[config.mk]
export PLATFORM = ihp-sg13g2
export DESIGN_NAME = cu_mc
export DESIGN_NICKNAME = d
export VERILOG_FILES = /design/src/rtl/mycpu_pkg.sv /design/src/rtl/cu_mc.sv
export SDC_FILE = /design/constraint.sdc
export NUM_CORES = 1
export LEC_CHECK = 0
export BUFFER_PORTS_ARGS = -buffer_cell sg13g2_buf_2
export CORE_UTILIZATION = 45
export CTS_CLUSTER_SIZE = 4
export DETAILED_ROUTE_END_ITERATION = 16
export PLACE_DENSITY_LB_ADDON = 0.2
export SYNTH_ARGS = -nofsm -noshare
export SYNTH_HDL_FRONTEND = slang
export SYNTH_SLANG_ARGS = --single-unit
export TNS_END_PERCENT = 10
[constraint.sdc]
create_clock -name clk -period 0.9 [get_ports clk]
set_input_delay 0.09 -clock clk [delete_from_list [all_inputs] [get_ports clk]]
set_output_delay 0.09 -clock clk [all_outputs]
set_load 0.01 [all_outputs]
[src/rtl/mycpu_pkg.sv]
// rtl/mycpu_pkg.sv - shared types and constants for the mycpu control path
package mycpu_pkg;

    typedef enum logic [2:0] {
        RST,
        INF,
        EX0,
        SHF,
        HLT
    } cu_mc_state_t;

    // ALU opcodes share their low nibble with the function-select code
    typedef enum logic [6:0] {
        OP_MOVA = 7'h00, OP_INC, OP_ADD, OP_MUL,
        OP_SRA,  OP_SUB, OP_DEC, OP_SLA,
        OP_AND,  OP_OR,  OP_XOR, OP_NOT,
        OP_MOVB, OP_SHR, OP_SHL, OP_CLR,
        OP_LDI  = 7'h10, OP_ADI, OP_LD, OP_ST,
        OP_IOR,  OP_IOW, OP_BRZ, OP_BRN,
        OP_JMP,  OP_HAL, OP_SHLN, OP_SHRN
    } opcode_t;

    typedef enum logic [3:0] {
        FS_MOVA = 4'h0, FS_INC, FS_ADD, FS_MUL,
        FS_SRA,  FS_SUB, FS_DEC, FS_SLA,
        FS_AND,  FS_OR,  FS_XOR, FS_NOT,
        FS_MOVB, FS_SHR, FS_SHL, FS_CLR
    } fs_t;

    localparam logic [1:0] PS_HOLD = 2'b00;
    localparam logic [1:0] PS_INC  = 2'b01;
    localparam logic [1:0] PS_BR   = 2'b10;
    localparam logic [1:0] PS_JMP  = 2'b11;

    localparam logic [1:0] MD_FU  = 2'b00;
    localparam logic [1:0] MD_MEM = 2'b01;
    localparam logic [1:0] MD_IO  = 2'b10;

endpackage

[src/rtl/cu_mc.sv]
// rtl/cu_mc.sv - multi-cycle control unit with ready handshake and counted shifts
module cu_mc
    import mycpu_pkg::*;
#(
    parameter int RAW = 3,
    parameter int IW  = 16
) (
    input  logic                   clk,
    input  logic                   rst_n,
    input  logic [IW-1:0]          ins_in,
    input  logic                   z_in,
    input  logic                   n_in,
    input  logic                   mem_rdy_in,
    output logic                   il_out,
    output logic [1:0]             ps_out,
    output logic                   rw_out,
    output logic [3*(RAW+1)-1:0]   rs_out,
    output logic                   mm_out,
    output logic [1:0]             md_out,
    output logic                   mb_out,
    output logic [3:0]             fs_out,
    output logic                   wen_out,
    output logic                   iom_out,
    output logic                   halt_out,
    output logic                   err_out
);

    localparam int OPW = IW - 3*RAW;
    localparam logic [RAW-1:0] ONE = 1;

    cu_mc_state_t state, state_nxt;
    logic [RAW-1:0] cnt, cnt_nxt;
    logic           err_nxt;

    logic [OPW-1:0] op;
    logic [6:0]     op7;
    logic           op_hi_zero;
    logic [RAW-1:0] da, aa, ba;

    assign op         = ins_in[IW-1:3*RAW];
    assign op7        = op[6:0];
    assign op_hi_zero = ((op >> 7) == '0);
    assign da         = ins_in[3*RAW-1:2*RAW];
    assign aa         = ins_in[2*RAW-1:RAW];
    assign ba         = ins_in[RAW-1:0];

    function automatic logic [3*(RAW+1)-1:0] build_rs(input logic [RAW-1:0] d,
                                                      input logic [RAW-1:0] a,
                                                      input logic [RAW-1:0] b);
        return {1'b0, d, 1'b0, a, 1'b0, b};
    endfunction

    always_ff @(posedge clk or negedge rst_n) begin
        if (!rst_n) begin
            state   <= RST;
            cnt     <= '0;
            err_out <= 1'b0;
        end else begin
            state   <= state_nxt;
            cnt     <= cnt_nxt;
            err_out <= err_nxt;
        end
    end

    always_comb begin
        state_nxt = state;
        cnt_nxt   = cnt;
        err_nxt   = err_out;
        il_out    = 1'b0;
        ps_out    = PS_HOLD;
        rw_out    = 1'b0;
        rs_out    = '0;
        mm_out    = 1'b0;
        md_out    = MD_FU;
        mb_out    = 1'b0;
        fs_out    = FS_MOVA;
        wen_out   = 1'b1;
        iom_out   = 1'b0;
        halt_out  = 1'b0;

        case (state)
            RST: begin
                cnt_nxt   = '0;
                state_nxt = INF;
            end
            INF: begin
                mm_out = 1'b1;
                if (mem_rdy_in) begin
                    il_out    = 1'b1;
                    state_nxt = EX0;
                end
            end
            EX0: begin
                rs_out = build_rs(da, aa, ba);
                if (!op_hi_zero) begin
                    rs_out    = '0;
                    err_nxt   = 1'b1;
                    state_nxt = HLT;
                end else if (op7 < 7'h10) begin
                    fs_out    = op7[3:0];
                    rw_out    = 1'b1;
                    ps_out    = PS_INC;
                    state_nxt = INF;
                end else begin
                    case (op7)
                        OP_LDI, OP_ADI: begin
                            fs_out    = (op7 == OP_LDI) ? FS_MOVB : FS_ADD;
                            mb_out    = 1'b1;
                            rw_out    = 1'b1;
                            ps_out    = PS_INC;
                            state_nxt = INF;
                        end
                        OP_LD, OP_ST, OP_IOR, OP_IOW: begin
                            md_out  = (op7 == OP_LD) ? MD_MEM : (op7 == OP_IOR) ? MD_IO : MD_FU;
                            wen_out = !(op7 == OP_ST || op7 == OP_IOW);
                            iom_out = (op7 == OP_IOR || op7 == OP_IOW);
                            if (mem_rdy_in) begin
                                rw_out    = (op7 == OP_LD || op7 == OP_IOR);
                                ps_out    = PS_INC;
                                state_nxt = INF;
                            end
                        end
                        OP_BRZ, OP_BRN: begin
                            md_out    = MD_MEM;
                            ps_out    = ((op7 == OP_BRZ) ? z_in : n_in) ? PS_BR : PS_INC;
                            state_nxt = INF;
                        end
                        OP_JMP: begin
                            ps_out    = PS_JMP;
                            state_nxt = INF;
                        end
                        OP_HAL: begin
                            rs_out    = '0;
                            state_nxt = HLT;
                        end
                        OP_SHLN, OP_SHRN: begin
                            rw_out = 1'b1;
                            if (ba == '0) begin
                                fs_out    = FS_MOVA;
                                ps_out    = PS_INC;
                                state_nxt = INF;
                            end else begin
                                fs_out  = (op7 == OP_SHLN) ? FS_SHL : FS_SHR;
                                cnt_nxt = ba - ONE;
                                if (ba == ONE) begin
                                    ps_out    = PS_INC;
                                    state_nxt = INF;
                                end else begin
                                    state_nxt = SHF;
                                end
                            end
                        end
                        default: begin
                            rs_out    = '0;
                            err_nxt   = 1'b1;
                            state_nxt = HLT;
                        end
                    endcase
                end
            end
            SHF: begin
                // later passes shift the destination in place
                rs_out  = build_rs(da, da, ba);
                rw_out  = 1'b1;
                fs_out  = (op7 == OP_SHRN) ? FS_SHR : FS_SHL;
                cnt_nxt = cnt - ONE;
                if (cnt == ONE) begin
                    ps_out    = PS_INC;
                    state_nxt = INF;
                end
            end
            HLT: begin
                halt_out = 1'b1;
            end
            default: state_nxt = RST;
        endcase
    end

endmodule

==> After elaboration in Yosys (flattened, before gate mapping) <==
Cells that the tools add are included.
{ "op_classes": {"add_sub_neg": 2, "order_cmp": 1, "mux": 53, "eq_ne": 24, "n_reduce_logical": 18, "n_bitwise": 3} }
{ "ops": {"columns": ["operator", "n"], "rows": [
  ["== test 7 x 5 -> 1 bit, second input constant", 12],
  ["2-to-1 mux 11 bit", 2],
  ["one-hot mux 11 bit (2 select lines)", 1],
  ["2-to-1 mux 3 bit", 7],
  ["2-to-1 mux 1 bit", 20],
  ["2-to-1 mux 2 bit", 10],
  ["one-hot mux 3 bit (3 select lines)", 2],
  ["one-hot mux 4 bit (2 select lines)", 2],
  ["one-hot mux 3 bit (5 select lines)", 1],
  ["2-to-1 mux 4 bit", 3],
  ["OR reduction 12 bit", 1],
  ["OR reduction 11 bit", 1],
  ["inequality test 2 bit, second input constant", 5],
  ["one-hot mux 2 bit (5 select lines)", 1],
  ["== test 3 x 1 -> 1 bit, second input constant", 3],
  ["one-hot mux 2 bit (2 select lines)", 2],
  ["AND reduction 4 bit", 2],
  ["OR reduction 4 bit", 2],
  ["< comparator 7 x 5 -> 1 bit, second input constant", 1],
  ["== test 3 x 2 -> 1 bit, second input constant", 2],
  ["logical NOT 3 bit", 2],
  ["OR reduction 2 bit", 3],
  ["subtractor 3 x 1 -> 3 bit, second input constant", 2],
  ["OR reduction 5 bit", 1],
  ["other kinds (8)", 13]
]} }
{ "totals": {"in_bits": 21, "wordCells": 104, "reg_bits": 7} }

==> Longest topological paths before layout <==
Gate-level depths: netlist (run 1).
{ "logic_depth": {"word_depth": 6, "ltp_mapped": 6, "ltp_nobuf": 5} }

==> Least setup slack after synthesis (run 1) <==
OpenSTA, ideal clock, no wires.
{ "synth_path": {"path_kind": "register to output", "startpoint": "reg state[1]", "endpoint": "out rw_out", "path_stages_with_launch": 6, "n_path_buf": 0, "t_arrival_ns": 0.934, "slack_ns": -0.124, "cell_sequence": "dfrbpq_1 inv_1 nor2_1 nand2_2 nor4_1 or2_1"} }
{ "synth_via": {"elab_chain_len": 2} }
{ "synth_lines": {"columns": ["item", "line_no", "source"], "rows": [
  ["start, declared", "cu_mc.sv:31", "cu_mc_state_t state, state_nxt;"],
  ["start signal, assigned", "cu_mc.sv:59", "state <= state_nxt;"],
  ["== test 3 x 2 -> 1 bit", "cu_mc.sv:81", "case (state)"],
  ["one-hot mux 1 bit (2 select lines) *", "cu_mc.sv:81", null],
  ["end, declared", "cu_mc.sv:16", "output logic rw_out,"]
]} }
Mark *: on every way between the ends. The rest lies on a longest branch, timed or not.

==> Worst setup path after layout (run 1) <==
{ "layout_path": {"startpoint": "reg state[2]", "endpoint": "out md_out[1]"} }
{ "layout_via": {"elab_chain_len": 2} }
{ "layout_lines": {"columns": ["item", "line_no", "source"], "rows": [
  ["== test 3 x 2 -> 1 bit", "cu_mc.sv:81", null],
  ["2-to-1 mux 2 bit", "cu_mc.sv:81", null],
  ["end, declared", "cu_mc.sv:19", "output logic [1:0] md_out,"]
]} }
No other way between the ends.

==> out/results.ini, run 1 <==
[routing]
ant_nets=0
vias_per_cell=5.663
drc=0
wl_metal3_mm=2.419
dr_wl_metal4_um=371
drt_first_iter_violations=116
vias=1495
finalWirelength_mm=5.687
wl_metal2_mm=2.896
dr.pass1.iters=4
avgRoutedWirePerCell_um=21.54

[worst_setup_path]
worst-path-buf-inv=3
crit_path_start_kind=flop
required_ns=0.81
slowest_delay_ns=0.19
path_max_fanout=4
critPathSlowestCell=dfrbpq_1
path_class=flop to output port
r2r-start=state[2]
crit_arrival_ns=0.93
timing.critical_path.from=state[2]
endpoint_kind=output port
cp_cell_sequence=buf_2, nor2_2, nand2_2, buf_2, nor3_2, and2_1, buf_2
cp_top_family=simple AND/OR/NAND/NOR gates
critPathMostFrequentCell=buf_2

[clock_tree]
clock-sinks=7
cts_made_buffers=3
hold_buffers=0
clk-insertion-delay-late_ns=0.15
path_clk_slew_ns=0.05
cts.path.max_buffers=2
root_buffer=buf_2
h-tree-depth=1
cts_tree=done

[global_routing]
grt_max_degree=9
antenna_found_initial=0
grt_pass1_wl_mm=9.151
track_usage=0.08500
globalRouteOverflowTotal=0
grt_pass1_vias=1475

[cells_and_area]
multi_input_area_um2=1373
antenna_cells=0
regArea_um2=346.6
nets=286
syn_to_final_growth_pct=60.43
drive_gt1_frac=0.3561
fillerInstances=197

[yosys]
yosysUniqueCellTypes=30
ys_seq_area_frac=0.1933
synth_top_area_cell=dfrbpq_1
avgSynthCellArea_um2=11.09
synth_top_area_share=0.1933
syn-instance-count=160
ys_ff_latch=7
synth_area_um2=1774
ys_warn_count=1
yosys-top-cells-area=dfrbpq_1 19%, nor3_1 8.7%, o21ai_1 8.2%

[floorplanning]
core_um2=3774
io_pins=49
die-area_um2=9564
die_w_um=97.80
rows=16
start_util=0.4702
die_y_um=97.80
nWellTaps=0

[timing]
final_hold_viol_count=0
fmax_mhz=978.7
worstMarginPinSlew_ns=0.2019
rsz0062_at_grt=yes
slew_violations=0
finalCriticalPeriod_ns=1.022
fin_crit_sh=1.135
finalSetupViolations=29
fin_worst_skew_ns=0.002998
slew-limit-headroom=0.9195
drv_fanout=0
timing.final.ws_setup_ns=-0.1218

[run]
cap_violations=0

[pwr]
total_power_mw=2.862
p_leak_nw=76.09
ir_worst_vdd_mv=15.59
power.density_nw_per_um2=1005

[outcome]
outcome=complete, but fails checks
violations=setup timing

[hold_path]
hp-start=mem_rdy_in
hp-class=primary input to flop

[place]
place_ws_ns=-0.1874
post-dp-hpwl_mm=4.590
port_buffers=45
place_congestion=0.5919

[worst reg2reg max path, stage by stage (launching register included)]
cell	delay (ns)
dfrbpq_1	0.19
nand2b_2	0.13
buf_1	0.08
buf_1	0.06
buf_2	0.07
nor3_2	0.06
a22oi_1	0.08
a21o_1	0.12
o21ai_1	0.04
[cell families (layout without fill, tap and decap cells)]
family                    Yosys count  after routing  share of synthesized area
and+or+nand+nor                    87             87                     0.4397
other                               1              3                   0.004091
AOI/OAI and AO/OA                  40             40                     0.2258
muxes                               2              2                    0.02045
DFF                                 7              7                     0.1933
buffers and inverters              20            122                    0.09204
xor gates and xnor gates            3              3                    0.02454
[through the flow]
| stage | hold WS [ns] | util | std cells | cell area (um^2) | TNS, ns |
|---|---|---|---|---|---|
| after floorplan | 0.1745 | - | 162 | 1813 | -0.04534 |
| after detailed placement | 0.2772 | 0.6755 | 251 | 2549 | -2.833 |
| final | 0.1477 | 0.7543 | 264 | 2847 | -2.003 |
| after CTS | 0.1536 | 0.7385 | 264 | 2787 | -1.962 |
| after global routing | 0.1469 | 0.7543 | 264 | 2847 | -3.990 |
| after global placement | 0.2724 | 0.6755 | 251 | 2549 | -1.836 |
[sequential cells by signal (all words and copies together), names as in the netlist]
name,flops
cnt,3
err_out,1
state,3
[cell usage after synthesis, drive strengths merged]
cell    count
inv         9
dfrbpq      7
nand3       6
nand3b      1
and2       12
xnor2       2
nor2       18
a221oi      3
mux2        2
nand2b      6
nor3       17
nand4       2
o21ai      16
a22oi       8
tielo       1
buf        11
nor2b       5
xor2        1
nor4        3
a21o        2
or2         3
nand2      13
and3        1
a21oi      11
[final cells by class]
class                      instances  area share
sequential                         7      0.1217
tie                                3    0.007648
multi-input combinational        132      0.4825
clock inverter                     1    0.001912
inverter                           9     0.01912
timing repair buffer             109      0.3576
clock buffer                       3    0.009560
[placed cells by master, fill, tap and decap left out, types with 2 or more instances in the layout]
cell	netlist	routed
inv_1	9	7
buf_2	2	58
mux2_1	2	2
buf_1	6	47
xnor2_1	2	2
nand2b_2	0	2
a22oi_1	8	8
a221oi_1	3	3
nor3_1	17	9
o21ai_1	16	16
nand2_2	2	2
nor2_2	0	3
tielo	1	3
nor4_2	2	3
inv_2	0	3
dfrbpq_2	0	2
dfrbpq_1	7	5
nand2b_1	6	4
nor2b_1	5	4
a21oi_2	0	3
or2_2	1	2
nand2_1	11	11
and2_1	12	12
nand3_1	6	6
nor3_2	0	8
buf_8	1	5
nand4_1	2	2
a21oi_1	11	8
a21o_1	2	2
nor2_1	18	15
[layer usage]
metal / GRT usage / vias up / part of all wire
Metal4: 0.002095 / 0 / 0.065
Metal1: - / 766 / -
Metal5: 0 / - / 0
Metal2: 0.2300 / 666 / 0.51
Metal3: 0.1224 / 63 / 0.43
[power by group]
part / switching (mW) / internal [mW] / total [mW]
clock network: 0.0722 / 0.0691 / 0.141
registers: 0.0740 / 0.613 / 0.687
logic: 1.07 / 0.965 / 2.03
total: 1.21 / 1.65 / 2.86
[timing repair]
item                       in CTS  in global routing
pin swaps                      17                  5
gates cloned                    0                  0
resized for setup              23                 13
setup buffers                   9                  0
setup endpoints to repair      26                 29
[final timing paths]
path,end,slack (ns),depth (start not counted)
min in group asynchronous,state[1],0.18,1
max in group asynchronous,cnt[2],0.70,1
setup / recovery,md_out[1],-0.12,7
hold reg to reg,err_out,0.29,1
hold / removal,state[0],0.15,2
setup reg to reg,state[1],-0.06,8
Power figures use the tool's default switching activity.
==> run 2: changes to the inputs <==
==> constraint.sdc (replaced) <==
create_clock -name clk -period 0.9 [get_ports clk]
set_input_delay 0.18 -clock clk [delete_from_list [all_inputs] [get_ports clk]]
set_output_delay 0.18 -clock clk [all_outputs]
set_load 0.01 [all_outputs]
==> run 2 against run 1 <==
- total power rose by 1.8%
- maximum frequency fell by 17%
- clock-buffer cell count did not move
- critical path type is now primary input to output port
- via count rose by 7.8%
- critical endpoint is now ps_out[0]
- die area did not move
- setup slack got worse by 0.20 ns
- sequential share of layout area fell by 1.0 points
- critical path depth fell by 1
- global-route usage rose by 1.2 points
- combinational power barely moved
- the flow still finishes with violations (setup timing)
==> out/results.ini, run 2 (synthesis gave the netlist of run 1 again) <==
[routing]
vias_per_cell=5.841
drc=0
dr.pass1.iters=4
vias=1612
drt_first_iter_violations=158
ant_nets=0
avgRoutedWirePerCell_um=24.19
finalWirelength_mm=6.676

[hold_path]
hp-class=primary input to flop

[pwr]
p_leak_nw=70.25
ir_worst_vdd_mv=6.508
power.density_nw_per_um2=933.4

[timing]
finalSetupViolations=29
whs_ns=0.2331
final_hold_viol_count=0
drv_fanout=0
finalCriticalPeriod_ns=1.225
rsz0062_at_grt=yes
fin_worst_skew_ns=0.002814
timing.final.ws_setup_ns=-0.3248
fmax_mhz=816.5
slew_violations=0
slew-limit-headroom=0.9125
fin_setup_tns_ns=-6.582
fin_crit_sh=1.361
worstMarginPinSlew_ns=0.2194

[clock_tree]
root_buffer=buf_2
clock-sinks=7
h-tree-depth=1
path_clk_slew_ns=0.04
cts.path.max_buffers=2
clk-insertion-delay-late_ns=0.15
cts_made_buffers=3
hold_buffers=0
cts_tree=done

[floorplanning]
die_w_um=97.80
nWellTaps=0
io_pins=49
start_util=0.4702
core_um2=3774
rows=16
die_y_um=97.80
die-area_um2=9564

[run]
cap_violations=0

[cells_and_area]
multi_input_area_um2=1404
layout.cells.non_filler=276
regArea_um2=348.4
nets=298
final_common_cell=buf_1
fillerInstances=153
final_cell_mix=56 x buf_1, 52 x buf_2, 16 x o21ai_1
fin_area_um2=3121
antenna_cells=0
reg_top3=cnt x3, state x3, err_out x1
syn_to_final_growth_pct=75.87
drive_gt1_frac=0.3804

[place]
place_ws_ns=-0.3243
port_buffers=45
dpl_cell_area_um2=2649
place_congestion=0.5958
dpl.cell_count=264
post-dp-hpwl_mm=4.678

[worst_setup_path]
crit_path_start_kind=primary input
ff2ff_setup_slack_ns=-0.07
cp_cell_sequence=buf_16, or2_2, nor4_2, a21oi_1, a221oi_1, buf_2
crit_arrival_ns=1.04
timing.critical_path.from=ins_in[15]
path_max_fanout=6
r2r-start=state[2]
cp.depth=6
cp_top_family=simple AND/OR/NAND/NOR gates
slowest_delay_ns=0.21
required_ns=0.72
r2r-end=state[1]
path_class=primary input to output port
critPathSlowestCell=nor4_2
worstSetupEndpoint=ps_out[0]
worst_r2r_path_depth=6
endpoint_kind=output port
worst-path-buf-inv=2

[global_routing]
grt_max_degree=8
globalRouteOverflowTotal=0
grt_pass1_vias=1557
antenna_found_initial=0
grt_pass1_wl_mm=10.12
track_usage=0.09677

[outcome]
outcome=complete, but fails checks
violations=setup timing

run 2: timing repair:
item,CTS,global route
setup buffers,2,7
gates resized for setup,33,19
endpoints found under the setup margin,30,30
pin swaps,23,22
run 2: stage by stage:
stage / power [mW] / util
floorplan: 1.643 / -
global placement: 2.362 / 0.7019
detailed placement: 2.407 / 0.7019
CTS: 2.735 / 0.7769
global route: 3.131 / 0.8269
finish: 2.913 / 0.8269
run 2: per-layer routing:
layer   global-route usage  vias up  routed length, um
Metal2              0.2687      697               3343
Metal1                   -      790                  -
Metal4             0.01257        2                797
Metal5                   0        -                 22
Metal3              0.1267      123               2512
run 2: worst min path at each step:
stage               start  endpoint  cells past startpoint
2_1_floorplan  mem_rdy_in  state[0]                      1
3_3_place_gp      err_out   err_out                      1
3_5_place_dp      err_out   err_out                      1
4_1_cts        mem_rdy_in  state[0]                      2
5_1_grt        mem_rdy_in  state[0]                      2
6_report       mem_rdy_in  state[0]                      2
run 2: area by class of cell:
| class | count | share of cell area |
|---|---|---|
| clock inverters | 1 | 0.001744 |
| tie cells | 3 | 0.006977 |
| multi-input cells | 132 | 0.4500 |
| clock buffers | 3 | 0.008721 |
| inverters | 9 | 0.01802 |
| flip-flops and latches | 7 | 0.1116 |
| repair buffers | 121 | 0.4029 |
run 2: power by group:
part / total [mW] / switching [mW] / internal, mW
sequential: 0.712 / 0.0948 / 0.617
combinational: 2.06 / 1.07 / 0.982
clock: 0.145 / 0.0754 / 0.0692
total: 2.91 / 1.24 / 1.67
==> run 3: changes to the inputs <==
BUFFER_PORTS_ARGS = default   (was -buffer_cell sg13g2_buf_2)
CORE_AREA = 18 18 81 84   (was default)
CORE_UTILIZATION = default   (was 45)
DIE_AREA = 0 0 99 102   (was default)
DONT_BUFFER_PORTS = 1   (was default)
==> run 3 against run 2 <==
- the flow still finishes with violations (setup timing)
- sequential share of layout area up 3.9 points
- hold slack worse by 0.12 ns
- routed wire length down 24%
- critical path depth unchanged
- critical endpoint unchanged
- setup slack better by 0.12 ns
- non-clock buffer count down 66
- maximum frequency up 11%
- sequential power down 1%
- clock skew down 0.0018 ns
- total power down 16%
- die area up 5.6%
- highest routed layer is now Metal4
- via count down 21%
==> out/results.ini, run 3 (synthesis gave the netlist of run 1 again) <==
[cells_and_area]
reg_top3=cnt x3, state x3, err_out x1
syn_to_final_growth_pct=29.96
fillerInstances=249
final_cell_mix=36 x buf_1, 19 x buf_2, 16 x o21ai_1
nets=232
multi_input_area_um2=1386
layout.cells.non_filler=210
regArea_um2=348.4
drive_gt1_frac=0.2762
final_core_utilization=0.5751
final_common_cell=buf_1
antenna_cells=0

[place]
place_congestion=0.6306
port_buffers=0
dpl.cell_count=202
post-dp-hpwl_mm=4.309

[timing]
finalCriticalPeriod_ns=1.105
final_hold_viol_count=0
fin_crit_sh=1.227
rsz0062_at_grt=yes
timing.final.ws_setup_ns=-0.2046
worstMarginPinSlew_ns=0.2142
drv_fanout=0
fin_worst_skew_ns=0.001001
slew_violations=0
slew-limit-headroom=0.9146
finalSetupViolations=28
fmax_mhz=905.3

[worst_setup_path]
slowest_delay_ns=0.17
required_ns=0.72
path_class=primary input to output port
endpoint_kind=output port
crit_arrival_ns=0.92
critPathSlowestCell=a221oi_1
cp_cell_sequence=or2_2, or2_2, a221oi_1, a21oi_1, a221oi_1, buf_2
crit_path_start_kind=primary input
path_max_fanout=6

[outcome]
violations=setup timing
outcome=complete, but fails checks

[global_routing]
track_usage=0.07301
grt_pass1_vias=1272
globalRouteOverflowTotal=0
grt_pass1_wl_mm=8.272
antenna_found_initial=0
grt_max_degree=12

[floorplanning]
core_um2=4010
nWellTaps=0
die_w_um=99
rows=17
start_util=0.4425
io_pins=49
die_y_um=102
die-area_um2=10100

[pwr]
ir_worst_vdd_mv=7.302
power.density_nw_per_um2=1066
p_leak_nw=114.2
total_power_mw=2.459

[routing]
vias=1274
drt_first_iter_violations=35
dr_wl_metal4_um=145
wl_metal3_mm=2.289
ant_nets=0
dr.pass1.iters=4
vias_per_cell=6.067
finalWirelength_mm=5.093
wl_metal2_mm=2.659
avgRoutedWirePerCell_um=24.25
drc=0

[clock_tree]
path_clk_slew_ns=0.04
root_buffer=buf_2
hold_buffers=0
cts_tree=done
cts.path.max_buffers=2
h-tree-depth=1
clock-sinks=7
clk-insertion-delay-late_ns=0.15
cts_made_buffers=3

[run]
cap_violations=0

[hold_path]
hp-class=primary input to flop

==> run 3: cell count changes in the layout (fill, tap and decap cells not counted), sizes merged <==
cell	delta
buf	-66
==> run 3: layout make-up <==
cell class / count / share of cell area
clock buffer: 3 / 0.01180
inverter: 9 / 0.02518
sequential: 7 / 0.1511
multi-input combinational: 132 / 0.6011
timing repair buffer: 55 / 0.1991
tie: 3 / 0.009441
clock inverter: 1 / 0.002360
==> run 3: timing repair <==
item / 4_1_cts / 5_1_grt
pin swaps: 12 / 13
setup buffers: 3 / 1
endpoints found under the setup margin: 28 / 30
gates cloned: 0 / 0
resized for setup: 23 / 10
endpoints found under the hold margin: 0 / 0
==> run 3: through the flow <==
step / instance area, um^2 / worst slack (ns) / hold slack, ns / TNS [ns]
finish: 2306 / -0.2046 / 0.1117 / -3.256
global route: 2306 / -0.2413 / 0.09138 / -5.192
CTS: 2255 / -0.1942 / 0.1082 / -3.405
detailed placement: 2119 / -0.2900 / 0.2700 / -4.748
global placement: 2119 / -0.2190 / 0.2671 / -3.681
floorplan: 1843 / -0.1395 / 0.2645 / -1.796
==> run 3: final timing paths <==
kind / from / endpoint / slack, ns / cells past startpoint
max: ins_in[14] / ps_out[0] / -0.20 / 6
min: mem_rdy_in / state[0] / 0.11 / 1
max reg2reg: state[2] / state[1] / -0.03 / 6
min reg2reg: err_out / err_out / 0.32 / 1
max in group asynchronous: rst_n / cnt[2] / 0.76 / 0
min in group asynchronous: rst_n / err_out / 0.12 / 0
==> run 3: critical path, delay by kind of cell <==
| family | cells | cell delay [ns] |
|---|---|---|
| AO/OA/AOI/OAI | 3 | 0.32 |
| buffers and inverters | 1 | 0.13 |
| AND/OR/NAND/NOR | 2 | 0.30 |
==> run 3: report_power, final <==
group	total, mW	switching (mW)	internal [mW]
Combinational	1.62	0.929	0.686
Clock	0.138	0.0694	0.0690
Sequential	0.705	0.0872	0.618
Total	2.46	1.09	1.37
==> run 3: routing by layer <==
| metal | global-route usage | up-vias | part of all wire |
|---|---|---|---|
| Metal1 | - | 661 | - |
| Metal2 | 0.1848 | 586 | 0.52 |
| Metal3 | 0.1141 | 27 | 0.45 |
| Metal4 | 0 | 0 | 0.028 |
| Metal5 | 0 | - | 0 |
